--- src/rtl/wb_pkg.sv ---
// Shared writeback constants: register address width, register count,
// requester index assignments and a one-hot decode helper.
package wb_pkg;

  localparam int REG_ADDR_W = 5;
  localparam int NUM_REGS   = 32;

  localparam int REQ_ALU = 0;
  localparam int REQ_LSU = 1;
  localparam int REQ_MUL = 2;

  typedef logic [REG_ADDR_W-1:0] reg_addr_t;

  // One-hot decode of a register address; x0 never produces a bit.
  function automatic logic [NUM_REGS-1:0] reg_onehot(input reg_addr_t a);
    logic [NUM_REGS-1:0] v;
    v    = '0;
    v[a] = 1'b1;
    v[0] = 1'b0;
    return v;
  endfunction

endpackage

--- src/rtl/rr_arbiter.sv ---
// Round-robin arbiter: one-hot grant from valid, search starts one past the
// last granted index, pointer loads the granted index on every grant.
module rr_arbiter #(
  parameter int NREQ  = 3,
  parameter int PTR_W = (NREQ > 1) ? $clog2(NREQ) : 1
) (
  input  logic             clk,
  input  logic             rst_n,
  input  logic [NREQ-1:0]  valid,
  output logic [NREQ-1:0]  grant,
  output logic [PTR_W-1:0] gidx,
  output logic             gnt_any
);

  logic [PTR_W-1:0] ptr;
  logic [PTR_W-1:0] cand;

  // Walk candidates ptr+1 .. ptr+NREQ (wrapping); first valid one wins.
  // Grants are suppressed while reset is held.
  always_comb begin
    grant   = '0;
    gidx    = '0;
    gnt_any = 1'b0;
    cand    = ptr;
    for (int k = 0; k < NREQ; k++) begin
      cand = (cand == PTR_W'(NREQ-1)) ? '0 : cand + PTR_W'(1);
      if (rst_n && !gnt_any && valid[cand]) begin
        grant[cand] = 1'b1;
        gidx        = cand;
        gnt_any     = 1'b1;
      end
    end
  end

  // Pointer remembers the last winner; reset value gives req0 first priority.
  always_ff @(posedge clk or negedge rst_n) begin
    if (!rst_n)       ptr <= PTR_W'(NREQ-1);
    else if (gnt_any) ptr <= gidx;
  end

endmodule

--- src/rtl/wb_arbiter.sv ---
// Writeback arbiter: picks one of NREQ writeback requesters per cycle,
// registers the winner onto the register-file write port, and optionally
// tracks outstanding writes in a busy scoreboard.
// Optional feature macro: WB_SCOREBOARD_EN (busy scoreboard + query ports).
module wb_arbiter
  import wb_pkg::*;
#(
  parameter int XLEN = 32,
  parameter int NREQ = 3
) (
  input  logic                   clk,
  input  logic                   rst_n,
  input  logic [NREQ-1:0]        req_valid,
  output logic [NREQ-1:0]        req_ready,
  input  logic [NREQ*5-1:0]      req_rd,
  input  logic [NREQ*XLEN-1:0]   req_data,
  output logic                   rf_we,
  output logic [4:0]             rf_waddr,
  output logic [XLEN-1:0]        rf_wdata,
  input  logic                   iss_valid,
  input  logic [4:0]             iss_rd,
  input  logic [4:0]             qry_addr0,
  input  logic [4:0]             qry_addr1,
  output logic                   qry_busy0,
  output logic                   qry_busy1
);

  localparam int PTR_W = (NREQ > 1) ? $clog2(NREQ) : 1;

  logic [NREQ-1:0][REG_ADDR_W-1:0] rd_arr;
  logic [NREQ-1:0][XLEN-1:0]       data_arr;
  logic [PTR_W-1:0]                gidx;
  logic                            gnt_any;

  assign rd_arr   = req_rd;
  assign data_arr = req_data;

  rr_arbiter #(.NREQ(NREQ), .PTR_W(PTR_W)) u_rr (
    .clk     (clk),
    .rst_n   (rst_n),
    .valid   (req_valid),
    .grant   (req_ready),
    .gidx    (gidx),
    .gnt_any (gnt_any)
  );

  // Output register: capture the winner; writes to x0 are consumed silently.
  always_ff @(posedge clk or negedge rst_n) begin
    if (!rst_n) begin
      rf_we    <= 1'b0;
      rf_waddr <= '0;
      rf_wdata <= '0;
    end else if (gnt_any) begin
      rf_we    <= (rd_arr[gidx] != '0);
      rf_waddr <= rd_arr[gidx];
      rf_wdata <= data_arr[gidx];
    end else begin
      rf_we    <= 1'b0;
    end
  end

`ifdef WB_SCOREBOARD_EN
  logic [NUM_REGS-1:0] busy;
  logic [NUM_REGS-1:0] busy_set;
  logic [NUM_REGS-1:0] busy_clr;

  // Set on issue, clear on commit; set wins when both hit the same register.
  always_comb begin
    busy_set = iss_valid ? reg_onehot(iss_rd)   : '0;
    busy_clr = rf_we     ? reg_onehot(rf_waddr) : '0;
  end

  // Busy vector; bit 0 can never be set since reg_onehot masks x0.
  always_ff @(posedge clk or negedge rst_n) begin
    if (!rst_n) busy <= '0;
    else        busy <= (busy & ~busy_clr) | busy_set;
  end

  assign qry_busy0 = busy[qry_addr0];
  assign qry_busy1 = busy[qry_addr1];
`else
  logic unused_sb;
  assign unused_sb = ^{iss_valid, iss_rd, qry_addr0, qry_addr1};
  assign qry_busy0 = 1'b0;
  assign qry_busy1 = 1'b0;
`endif

endmodule

--- config.mk ---
export PLATFORM = ihp-sg13g2
export DESIGN_NAME = wb_arbiter
export DESIGN_NICKNAME = d
export VERILOG_FILES = /design/src/rtl/wb_pkg.sv /design/src/rtl/rr_arbiter.sv /design/src/rtl/wb_arbiter.sv
export SDC_FILE = /design/constraint.sdc
export NUM_CORES = 1
export LEC_CHECK = 0
export BUFFER_PORTS_ARGS = -buffer_cell sg13g2_buf_1
export CELL_PAD_IN_SITES_DETAIL_PLACEMENT = 1
export CELL_PAD_IN_SITES_GLOBAL_PLACEMENT = 2
export CORE_MARGIN = 20
export CORE_UTILIZATION = 27
export CTS_BUF_LIST = sg13g2_buf_2 sg13g2_buf_4 sg13g2_buf_8
export CTS_CLUSTER_DIAMETER = 120
export DETAILED_ROUTE_END_ITERATION = 12
export PLACE_DENSITY_LB_ADDON = 0.1
export SLEW_MARGIN = 10
export SYNTH_ARGS = -nofsm -noshare
export SYNTH_HDL_FRONTEND = slang
export SYNTH_SLANG_ARGS = --single-unit
export TNS_END_PERCENT = 10
--- constraint.sdc ---
create_clock -name clk -period 1.6 [get_ports clk]
set_clock_uncertainty 0.1 [all_clocks]
set_input_delay 0.32 -clock clk [delete_from_list [all_inputs] [get_ports clk]]
set_output_delay 0.32 -clock clk [all_outputs]
set_load 0.05 [all_outputs]
==> After elaboration in Yosys (flattened, before gate mapping) <==
Index checks and enable logic that the tools add are counted.
{ "word_totals": {"ff_bits": 40, "latchBits": 0, "ramBits": 0, "rom_bits": 0, "inputBits": 132, "out_inout_bits": 43, "wordCells": 59, "memories": 0} }
{ "classes": {"n_addsub": 3, "n_mul": 0, "div": 0, "magnitude_cmp": 7, "eq_ne": 3, "shift": 0, "n_mux": 29, "bitwise": 2, "n_reduce_logical": 11} }
{ "op_table": {"columns": ["cell", "n"], "rows": [
  ["binary-select mux 32 bit (select 2 bit)", 1],
  ["2-to-1 mux 32 bit", 1],
  ["less-than comparator 2 x 3 -> 1 bit, second input constant", 4],
  ["2-to-1 mux 2 bit", 6],
  ["binary-select mux 5 bit (select 2 bit)", 1],
  ["2-to-1 mux 1 bit", 10],
  ["2-to-1 mux 3 bit", 3],
  ["logical AND 1 bit", 8],
  ["adder 2 x 1 -> 2 bit, second input constant", 3],
  ["binary-select mux 1 bit (select 2 bit)", 3],
  ["demux 1 bit (select 2 bit)", 3],
  ["== test 2 bit, second input constant", 3],
  [">= comparator 2 x 1 -> 1 bit, second input constant", 3],
  ["OR 3 bit", 2],
  ["2-to-1 mux 5 bit", 1],
  ["nonzero test 5 bit", 1],
  ["logical NOT 1 bit", 2]
]} }

==> Logic depth before layout (Yosys ltp) <==
Gate-level depths: netlist of the first run.
{ "depth": {"word_depth": 18, "depth_mapped": 9, "depth_no_buf": 6} }

==> Hierarchy <==
A second synthesis of the first run with hierarchy kept.
{ "hier_totals": {"hier_cells": 237, "area_unflattened_um2": 4115.5} }
{ "modules_own_cells": {"columns": ["module", "instances", "cells_each", "area_per_inst_um2", "seq_area_each_um2"], "rows": [
  ["wb_arbiter", 1, 213, 3808.8, 1861.6],
  ["rr_arbiter", 1, 24, 306.6, 98.0]
]} }

==> Worst setup path before layout of the first run <==
No wires, ideal clock.
{ "synth_path": {"kind": "input-to-output", "from": "in req_valid[2]", "to": "out req_ready[1]", "arrival_ps": 842, "required_ps": 1180, "slack_ps": 338, "path_stages": 5, "path_buffers": 2, "path_cell_list": "a21oi_1 o21ai_1 buf_4 buf_8 inv_1"} }
{ "synth_via": {"elab_chain_len": 12, "elab_cells_between_ends": 20, "cone_classes": "mux: 11; bitwise: 2; reduce/logical: 7"} }
{ "synth_rtl": {"columns": ["item", "line_no", "rtl"], "rows": [
  ["from (decl)", "wb_arbiter.sv:13", "input logic [NREQ-1:0] req_valid,"],
  ["binary-select mux 1 bit (select 2 bit)", "rr_arbiter.sv:27", "if (rst_n && !gnt_any && valid[cand]) begin"],
  ["2-to-1 mux 1 bit (not written as such)", "rr_arbiter.sv:27", null],
  ["logical AND 1 bit", "rr_arbiter.sv:27", null],
  ["2-to-1 mux 1 bit", "rr_arbiter.sv:27", null],
  ["logical NOT 1 bit", "rr_arbiter.sv:27", null],
  ["logical AND 1 bit (2 in a row)", "rr_arbiter.sv:27", null],
  ["2-to-1 mux 1 bit", "rr_arbiter.sv:27", null],
  ["logical NOT 1 bit", "rr_arbiter.sv:27", null],
  ["logical AND 1 bit (2 in a row)", "rr_arbiter.sv:27", null],
  ["2-to-1 mux 3 bit *", "rr_arbiter.sv:27", null],
  ["to (decl)", "wb_arbiter.sv:14", "output logic [NREQ-1:0] req_ready,"]
]} }
Mark *: on every way between the ends. The rest lies on a longest branch, timed or not. The select of a mux whose other input is x is not followed.

==> Final worst setup path of the first run <==
{ "layout_path": {"from": "reg u_rr.ptr[1]", "to": "out req_ready[1]"} }
{ "layout_via": {"elab_chain_len": 14, "elab_cells_between_ends": 44, "cone_classes": "add/sub: 3; order compare: 6; eq/ne: 3; mux: 20; bitwise: 2; reduce/logical: 10"} }
{ "layout_rtl": {"columns": ["item", "line_no", "rtl"], "rows": [
  ["from (decl)", "rr_arbiter.sv:15", "logic [PTR_W-1:0] ptr;"],
  ["from (signal assigned)", "rr_arbiter.sv:37", "if (!rst_n) ptr <= PTR_W'(NREQ-1);"],
  ["from (signal assigned)", "rr_arbiter.sv:38", "else if (gnt_any) ptr <= gidx;"],
  ["adder 2 x 1 -> 2 bit / == test 2 bit (equally long branches)", "rr_arbiter.sv:26", "cand = (cand == PTR_W'(NREQ-1)) ? '0 : cand + PTR_W'(1);"],
  ["2-to-1 mux 2 bit *", "rr_arbiter.sv:26", null],
  ["parallel branches: the longest is 11 deep, another holds less-than comparator 2 x 3 -> 1 bit", null, null],
  ["2-to-1 mux 3 bit *", "rr_arbiter.sv:27", null]
]} }
Mark *: on every way between the ends. The select of a mux whose other input is x is not followed.

==> flow_summary.ini, run 1 <==
[logic_synthesis]
yosysMostFrequentCell = o21ai_1
synth-warning-count = 1
ys_top_cells_by_area = dfrbpq_1 43%, mux2_1 16%, o21ai_1 15%, nand2_1 6.2%, nor2_2 4.8%
synth_ff_type = dfrbpq_1
ys_top_cells_by_count = 74 x o21ai_1, 40 x dfrbpq_1, 39 x mux2_1, 39 x nand2_1
avgSynthCellArea_sq_um = 16.3
yosysTopAreaCellShare_pct = 43.1
yosys.cell_types.count = 23
synth-seq-area-share_pct = 43.1
postSynthCellCount = 278
synth-seq-cells = 40
yosysTopAreaCell = dfrbpq_1
netlist_area_sq_um = 4540

[setup_path]
critPathLaunch = u_rr.ptr[1]
crit_type = flip-flop to primary output
path_cells = a21oi_1, o21ai_1, buf_2, inv_1, buf_8
path_max_fanout = 5
rrSetupSlack_ns = 0.22
worstPathRequired_ns = 1.18
crit_slowest_cell = dfrbpq_1
cp_slowest_stage_delay_ns = 0.23
critical_path.top_delay_family = buffers and inverters
crit_buf_inv = 3
cp.arrival_ns = 1.06
timing.rr.start = u_rr.ptr[1]
critPathCaptureType = primary output
critical_path.startpoint_type = flip-flop

[final_layout]
antennaDiodeCount = 0
fill_cells = 1222
area_growth_pct = 31.0
seq_area_sq_um = 1960
nets = 597
drive_above_1_share_pct = 10.6
finish.utilization_pct = 36.9
final_area_sq_um = 5950
multiInputGateArea_sq_um = 2210
final_cells = 463

[clock_network]
clk_path_buf_depth = 2
tritoncts = built
clockRootBuffer = buf_4
htree_num_levels = 3
cts_num_sinks = 40
cts_buffers = 9
clk_latency_ns = 0.22
cts_resized = 0
postCtsSetupRepairBufs = 0
clkSlewWorstSetupHoldPaths_ns = 0.04
ctsHoldBuffers = 0

[floorplanning]
initial_utilization_pct = 28.2
ios = 175
tapCellCount = 0
fp.dieH_um = 170
dieArea_sq_um = 28800
rows = 33
coreArea_sq_um = 16100
die_w_um = 170

[place]
post-place-cells = 454
io_buffers = 156
placed_cell_area_sq_um = 5820
dpl_worst_slack_ns = 0.0309
dpl.hpwl_mm = 12.0
place_congestion = 0.541

[grt]
overflow = 0
grt_pass1_wl_mm = 20.9
grt_pass1_vias = 2794
grt_max_degree = 9
antenna_found_initial = 0
grt_usage_pct = 6.74

[job]
cap_violations = 0

[min_path]
hold_class = flip-flop to flip-flop
worstHoldStart = rf_wdata[15]

[route]
ant_nets = 0
drc = 0
totalWireLength_mm = 14.1
first_iter_violations = 63
via_count = 2422
dr.pass1.iters = 4
wire_per_inst_um = 30.5
viasPerCell = 5.23

[power_and_ir_drop]
totalPowerFinal_mw = 2.76
p_per_area_nw_per_um2 = 464
leakage_nw = 622
ir_drop_v = 0.00609

[status]
status = finished clean

[timing]
period_minus_slack_ns = 1.48
finalHoldViolCount = 0
fin_crit_sh_pct = 92.3
fmax_ghz = 0.677
drv_fanout = 0
drv_slew = 0
maxSlewHeadroom_pct = 89.8
tightest_slew_ns = 0.257
rsz0062_at_grt = false
holdWs_ns = 0.181
setup_slack_ns = 0.124
finalSetupTns_ns = 0
setup_viol = 0
[power by group]
part / switching, mW / internal, mW
Sequential: 0.0422 / 1.52
Clock: 0.229 / 0.206
Combinational: 0.503 / 0.261
Total: 0.774 / 1.98
[path summary, 6_finish.rpt]
path / end / depth (start not counted)
setup / recovery: req_ready[1] / 5
hold / removal: rf_wdata[15] / 2
setup reg to reg: rf_we / 7
hold reg to reg: rf_wdata[15] / 2
max in group asynchronous: rf_wdata[16] / 4
min in group asynchronous: rf_waddr[0] / 1
[placed cells by master (no fill, tap or decap), types with 2 or more instances in the layout]
cell,synthesis,layout
nor2b_1,2,2
or3_1,2,2
buf_8,9,9
a21o_1,2,2
inv_1,2,2
a21oi_1,4,4
nand2_1,39,39
nor2_1,20,20
tielo,1,2
o21ai_1,74,74
buf_1,7,180
buf_4,2,10
nor2_2,20,20
buf_2,6,9
nand2b_1,3,3
mux2_1,39,39
dfrbpq_1,40,40
[metal layers]
| metal | track usage, % | vias up | wire length, um |
|---|---|---|---|
| Metal1 | - | 1352 | - |
| Metal2 | 17.2 | 1062 | 7790 |
| Metal3 | 10.5 | 8 | 6300 |
| Metal4 | 0 | 0 | 24 |
| Metal5 | 0 | - | 0 |
[worst min-delay path: stages, from the launching register on]
cell      delay [ns]
dfrbpq_1        0.18
nand2_1         0.03
o21ai_1         0.04
[cell families (layout without fill, tap and decap cells)]
group           count (synthesis)  count (layout)  share of synthesized area, %
simple gates                   90              90                          16.6
flops                          40              40                          43.1
compound gates                 81              81                          16.5
mux                            39              39                          15.6
buf+inv                        27             211                          8.03
other cells                     1               2                         0.160
[final cells by class]
class	count	share of cell area, %
multi-input combinational	210	37.2
inverter	3	0.305
timing repair buffer	199	27.2
tie	2	0.244
clock buffer	9	2.20
sequential	40	32.9
[flip-flops by register name, summed over array words and instances, names as in the netlist]
name	cells
rf_wdata	32
rf_waddr	5
u_rr.ptr	2
rf_we	1
Note: power is estimated with default switching activity, not from simulation.
==> run 2: changes to the inputs <==
--- a/config.mk
+++ b/config.mk
@@ -9,7 +9,7 @@
 export CELL_PAD_IN_SITES_DETAIL_PLACEMENT = 1
 export CELL_PAD_IN_SITES_GLOBAL_PLACEMENT = 2
 export CORE_MARGIN = 20
-export CORE_UTILIZATION = 27
+export CORE_UTILIZATION = 26
 export CTS_BUF_LIST = sg13g2_buf_2 sg13g2_buf_4 sg13g2_buf_8
 export CTS_CLUSTER_DIAMETER = 120
 export DETAILED_ROUTE_END_ITERATION = 12
@@ -17,5 +17,6 @@
 export SLEW_MARGIN = 10
 export SYNTH_ARGS = -nofsm -noshare
 export SYNTH_HDL_FRONTEND = slang
+export SYNTH_HIERARCHICAL = 1
 export SYNTH_SLANG_ARGS = --single-unit
 export TNS_END_PERCENT = 10
==> flow_summary.ini, run 2 <==
[min_path]
worstHoldStart = rf_wdata[3]
hold_class = flip-flop to flip-flop

[setup_path]
critical_path.top_delay_family = buffers and inverters
path_max_fanout = 8
path_cells = a21o_1, a21oi_1, buf_8, buf_8, buf_8
crit_buf_inv = 3
crit_slowest_cell = dfrbpq_1
cp.arrival_ns = 1.05
worstPathRequired_ns = 1.18
crit_type = flip-flop to primary output
crit_top_cell = buf_8
timing.rr.start = u_rr/ptr[1]
cp_slowest_stage_delay_ns = 0.24
critical_path.startpoint_type = flip-flop
critPathCaptureType = primary output
critPathLaunch = u_rr/ptr[1]

[timing]
maxSlewHeadroom_pct = 90.2
tightest_slew_ns = 0.246
drv_fanout = 0
holdWs_ns = 0.194
fmax_ghz = 0.680
finalHoldViolCount = 0
finalSetupTns_ns = 0
drv_slew = 0
fin_crit_sh_pct = 91.9
period_minus_slack_ns = 1.47
rsz0062_at_grt = false
setup_viol = 0

[final_layout]
final_common_cell = buf_1
regMostFlops = rf_wdata
layout_common_cells = 178 x buf_1, 40 x a21oi_1, 40 x dfrbpq_1
largest_reg_flops = 32
antennaDiodeCount = 0
nets = 560
final_area_sq_um = 5690
reg_top3 = rf_wdata: 32 flops, rf_waddr: 5 flops, u_rr/ptr: 2 flops
drive_above_1_share_pct = 8.22
area_growth_pct = 38.1
finish.utilization_pct = 37.5
fill_cells = 1140
seq_area_sq_um = 1960
multiInputGateArea_sq_um = 1910

[grt]
grt_pass1_wl_mm = 19.2
grt_pass1_vias = 2624
grt_busiest_layer = Metal2
metal2_usage_pct = 15.3
antenna_found_initial = 0
overflow = 0
grtUsagemetal3_pct = 10.7
grt_usage_pct = 6.37
grtUsagemetal4_pct = 0
grt_max_degree = 9

[power_and_ir_drop]
netSwitchingFraction_pct = 29.0
pwr-share-seq_pct = 54.7
p_per_area_nw_per_um2 = 511
clkPwrFrac_pct = 14.9
pwr-share-comb_pct = 30.3
ir_drop_v = 0.00565
p_int_mw = 2.06
p_switching_mw = 0.842
leakage_nw = 578

[clock_network]
ctsHoldBuffers = 0
tritoncts = built
cts_num_sinks = 40
clk_path_buf_depth = 2
htree_num_levels = 3
cts_buffers = 9
postCtsSetupRepairBufs = 0
cts_resized = 0
clockRootBuffer = buf_4
clk_latency_ns = 0.23
clkSlewWorstSetupHoldPaths_ns = 0.04

[route]
drc = 0
via_count = 2339
first_iter_violations = 95
totalWireLength_mm = 12.9
viasPerCell = 5.49
wire_per_inst_um = 30.2
ant_nets = 0
dr.pass1.iters = 4

[logic_synthesis]
postSynthCellCount = 237
synth_ff_type = dfrbpq_1
ys_top_cells_by_count = 40 x a21oi_1, 40 x dfrbpq_1, 38 x mux2_1, 38 x nor2_1, 37 x a22oi_1
synth-seq-area-share_pct = 47.6
netlist_area_sq_um = 4120
ys_top_cells_by_area = dfrbpq_1 48%, mux2_1 17%, a22oi_1 9.8%, a21oi_1 8.8%, nor2_1 6.7%
yosysTopAreaCellShare_pct = 47.6
yosysTopAreaCell = dfrbpq_1
synth-seq-cells = 40
synth-warning-count = 4
avgSynthCellArea_sq_um = 17.4
yosys.cell_types.count = 20

[floorplanning]
tapCellCount = 0
dieArea_sq_um = 27500
die_w_um = 166
initial_utilization_pct = 27.2
ios = 175
coreArea_sq_um = 15200
rows = 32
fp.dieH_um = 166

[status]
status = finished clean

[place]
place_congestion = 0.580
placed_cell_area_sq_um = 5560
dpl.hpwl_mm = 11.2
io_buffers = 156

[job]
cap_violations = 0
==> run 2: cell types whose count changed in the layout (fill, tap and decap cells not counted), moves of 2 or more <==
cell | before | now
a21oi_1 | 4 | 40
a22oi_1 | 0 | 37
buf_1 | 180 | 178
buf_2 | 9 | 12
nand2_1 | 39 | 4
nor2_1 | 20 | 38
nor2_2 | 20 | 0
o21ai_1 | 74 | 5
or3_1 | 2 | 0
==> run 2: per-layer routing <==
layer / share of wire [%] / vias to the layer above / wire [um]
Metal5: 0 / - / 0
Metal4: 0.40 / 0 / 52
Metal3: 48 / 12 / 6130
Metal2: 52 / 1059 / 6690
Metal1: - / 1268 / -
==> run 2: per-stage QoR <==
stage               setup WS, ns  cells  power, mW
floorplan                  0.164    238       2.19
global placement         -0.0645    417       2.49
detailed placement       -0.0899    417       2.50
CTS                        0.103    426       2.95
global route             0.00141    426       3.06
finish                     0.130    426       2.90
==> run 2: power groups by stage <==
stage	Clock (mW)	Sequential, mW	Combinational (mW)
finish	0.434	1.59	0.882
detailed placement	0	1.61	0.896
global route	0.491	1.61	0.962
global placement	0	1.60	0.894
CTS	0.452	1.59	0.900
floorplan	0	1.85	0.336
==> run 2: path summary, 6_finish.rpt <==
check	slack, ns	end	cells after the start
max reg2reg	0.14	rf_wdata[5]	7
max	0.13	req_ready[1]	5
min in group asynchronous	0.31	u_rr/ptr[0]	2
min reg2reg	0.19	rf_wdata[3]	2
max in group asynchronous	0.48	rf_wdata[14]	4
min	0.19	rf_wdata[3]	2
==> run 2: cell type report <==
type | count | share of cell area, %
Tie cell | 2 | 0.255
Inverter | 2 | 0.191
Timing Repair Buffer | 202 | 29.3
Multi-Input combinational cell | 171 | 33.5
Clock buffer | 9 | 2.30
Sequential cell | 40 | 34.5
==> run 2: cell families (layout without fill, tap and decap cells) <==
group,count (synthesis),in the layout,share of synthesized area [%]
other,1,2,0.176
AND/OR/NAND/NOR,50,50,9.52
flip-flops,40,40,47.6
AO/OA/AOI/OAI,83,83,20.0
multiplexers,38,38,16.8
buffers and inverters,25,213,5.95
==> run 2: worst reg2reg max path, stage delays in order (launching register included) <==
cell,delay [ns]
dfrbpq_1,0.24
a21o_1,0.14
a21oi_1,0.13
buf_8,0.13
buf_1,0.20
mux2_1,0.21
a22oi_1,0.11
a21oi_1,0.08
==> run 3: changes to the inputs <==
--- a/config.mk
+++ b/config.mk
@@ -5,6 +5,7 @@
 export SDC_FILE = /design/constraint.sdc
 export NUM_CORES = 1
 export LEC_CHECK = 0
+export ABC_AREA = 1
 export BUFFER_PORTS_ARGS = -buffer_cell sg13g2_buf_1
 export CELL_PAD_IN_SITES_DETAIL_PLACEMENT = 1
 export CELL_PAD_IN_SITES_GLOBAL_PLACEMENT = 2
@@ -17,6 +18,5 @@
 export SLEW_MARGIN = 10
 export SYNTH_ARGS = -nofsm -noshare
 export SYNTH_HDL_FRONTEND = slang
-export SYNTH_HIERARCHICAL = 1
 export SYNTH_SLANG_ARGS = --single-unit
 export TNS_END_PERCENT = 10
==> flow_summary.ini, run 3 <==
[status]
status = finished, violations left
violations = negative setup slack

[route]
first_iter_violations = 82
via_count = 2976
ant_nets = 0
totalWireLength_mm = 16.0
wl_metal4_um = 33
wl_metal3_mm = 6.85
wl_metal2_mm = 9.08
viasPerCell = 5.16
dr.pass1.iters = 4
wire_per_inst_um = 27.7
drc = 0

[logic_synthesis]
synth-seq-area-share_pct = 41.7
avgSynthCellArea_sq_um = 13.5
ys_top_cells_by_area = dfrbpq_1 42%, nand2b_1 13%, nand3_1 7.7%, a22oi_1 7.6%, a21oi_1 7.1%
synth_ff_type = dfrbpq_1
synth-seq-cells = 40
yosysTopAreaCellShare_pct = 41.7
yosys.cell_types.count = 24
postSynthCellCount = 348
synth-warning-count = 1
yosysTopAreaCell = dfrbpq_1
yosysMostFrequentCell = nand2b_1
netlist_area_sq_um = 4700
ys_top_cells_by_count = 67 x nand2b_1, 41 x inv_1, 40 x dfrbpq_1, 40 x nand3_1, 37 x a21oi_1

[clock_network]
ctsHoldBuffers = 0
clkSlewWorstSetupHoldPaths_ns = 0.04
tritoncts = built
clockRootBuffer = buf_4
clk_latency_ns = 0.22
htree_num_levels = 3
cts_num_sinks = 40
cts_buffers = 9
clk_path_buf_depth = 2

[final_layout]
layout_common_cells = 203 x buf_1, 67 x nand2b_1, 40 x nand3_1, 40 x inv_1, 38 x dfrbpq_1
reg_top3 = rf_wdata: 32 flops, rf_waddr: 5 flops, u_rr.ptr: 2 flops
largest_reg_flops = 32
finish.utilization_pct = 39.7
drive_above_1_share_pct = 13.7
area_growth_pct = 45.5
final_area_sq_um = 6830
final_cells = 577
antennaDiodeCount = 0
nets = 711
regMostFlops = rf_wdata
final_common_cell = buf_1

[power_and_ir_drop]
ir_drop_v = 0.0102
p_per_area_nw_per_um2 = 945
totalPowerFinal_mw = 6.45
leakage_nw = 632

[timing]
tightest_slew_ns = 0.256
setup_slack_ns = -0.0741
fin_crit_sh_pct = 105
drv_slew = 0
finalHoldViolCount = 0
setup_viol = 3
rsz0062_at_grt = true
finalSetupTns_ns = -0.202
fmax_ghz = 0.597
holdWs_ns = 0.197
drv_fanout = 0
period_minus_slack_ns = 1.67
maxSlewHeadroom_pct = 89.8

[grt]
grt_pass1_vias = 3331
grt_pass1_wl_mm = 24.1
overflow = 0
antenna_found_initial = 0
grt_usage_pct = 7.12
grt_max_degree = 9

[floorplanning]
coreArea_sq_um = 17200
initial_utilization_pct = 27.3
die_w_um = 174
dieArea_sq_um = 30400
rows = 34
tapCellCount = 0
fp.dieH_um = 174
ios = 175

[place]
io_buffers = 156
post-place-cells = 558
placed_cell_area_sq_um = 6430
place_congestion = 0.537
dpl.hpwl_mm = 13.6
dpl_worst_slack_ns = -0.184

[setup_path]
cp.arrival_ns = 1.25
critPathCaptureType = primary output
crit_type = flip-flop to primary output
critical_path.startpoint_type = flip-flop
worstPathRequired_ns = 1.18
path_max_fanout = 8

[job]
cap_violations = 0

[min_path]
hold_class = flip-flop to flip-flop
[run 3: where the power goes]
part           internal [mW]  switching, mW
combinational           1.51           2.31
clock                  0.206          0.230
sequential              2.04          0.156
total                   3.76           2.69
[run 3: area by class of cell]
| type | count | area (sq um) |
|---|---|---|
| fill | 1337 | 10400 |
| inverter | 45 | 265 |
| tie | 2 | 14.5 |
| sequential | 40 | 1960 |
| multi-input combinational | 238 | 2290 |
| timing repair buffer | 243 | 2170 |
| clock buffer | 9 | 131 |
[run 3: layer usage]
layer	GRT usage [%]	share of wire, %
Metal5	0	0
Metal4	0	0.21
Metal2	18.1	57
Metal3	11.2	43
[run 3: path summary, 6_finish.rpt]
kind,startpoint,end,slack [ns],cells after the start
setup / recovery,u_rr.ptr[1],req_ready[0],-0.07,10
hold / removal,rf_wdata[23],rf_wdata[23],0.20,2
setup reg to reg,u_rr.ptr[1],rf_we,0.01,17
hold reg to reg,rf_wdata[23],rf_wdata[23],0.20,2
max in group asynchronous,rst_n,rf_wdata[26],0.47,4
min in group asynchronous,rst_n,rf_wdata[31],0.36,2
[run 3: kinds of logic after synthesis]
| group | share of synthesized area [%] |
|---|---|
| simple gates | 30.9 |
| buf+inv | 10.5 |
| flops | 41.7 |
| other cells | 0.155 |
| compound gates | 15.2 |
| mux | 1.55 |
[run 3: worst max-delay path, cell delays in order, from the launching register on]
cell and delay (ns):
dfrbpq_2 0.25, inv_4 0.05, nor2_2 0.08, nand2_2 0.06
nand4_1 0.05, buf_2 0.10, buf_2 0.09, nor2_2 0.04
nand2_1 0.04, nand3_1 0.14, buf_8 0.14
[run 3: what timing repair did]
action	CTS	global route
resized for setup	20	18
pin swaps	3	6
endpoints found under the setup margin	43	41
setup buffers	8	3
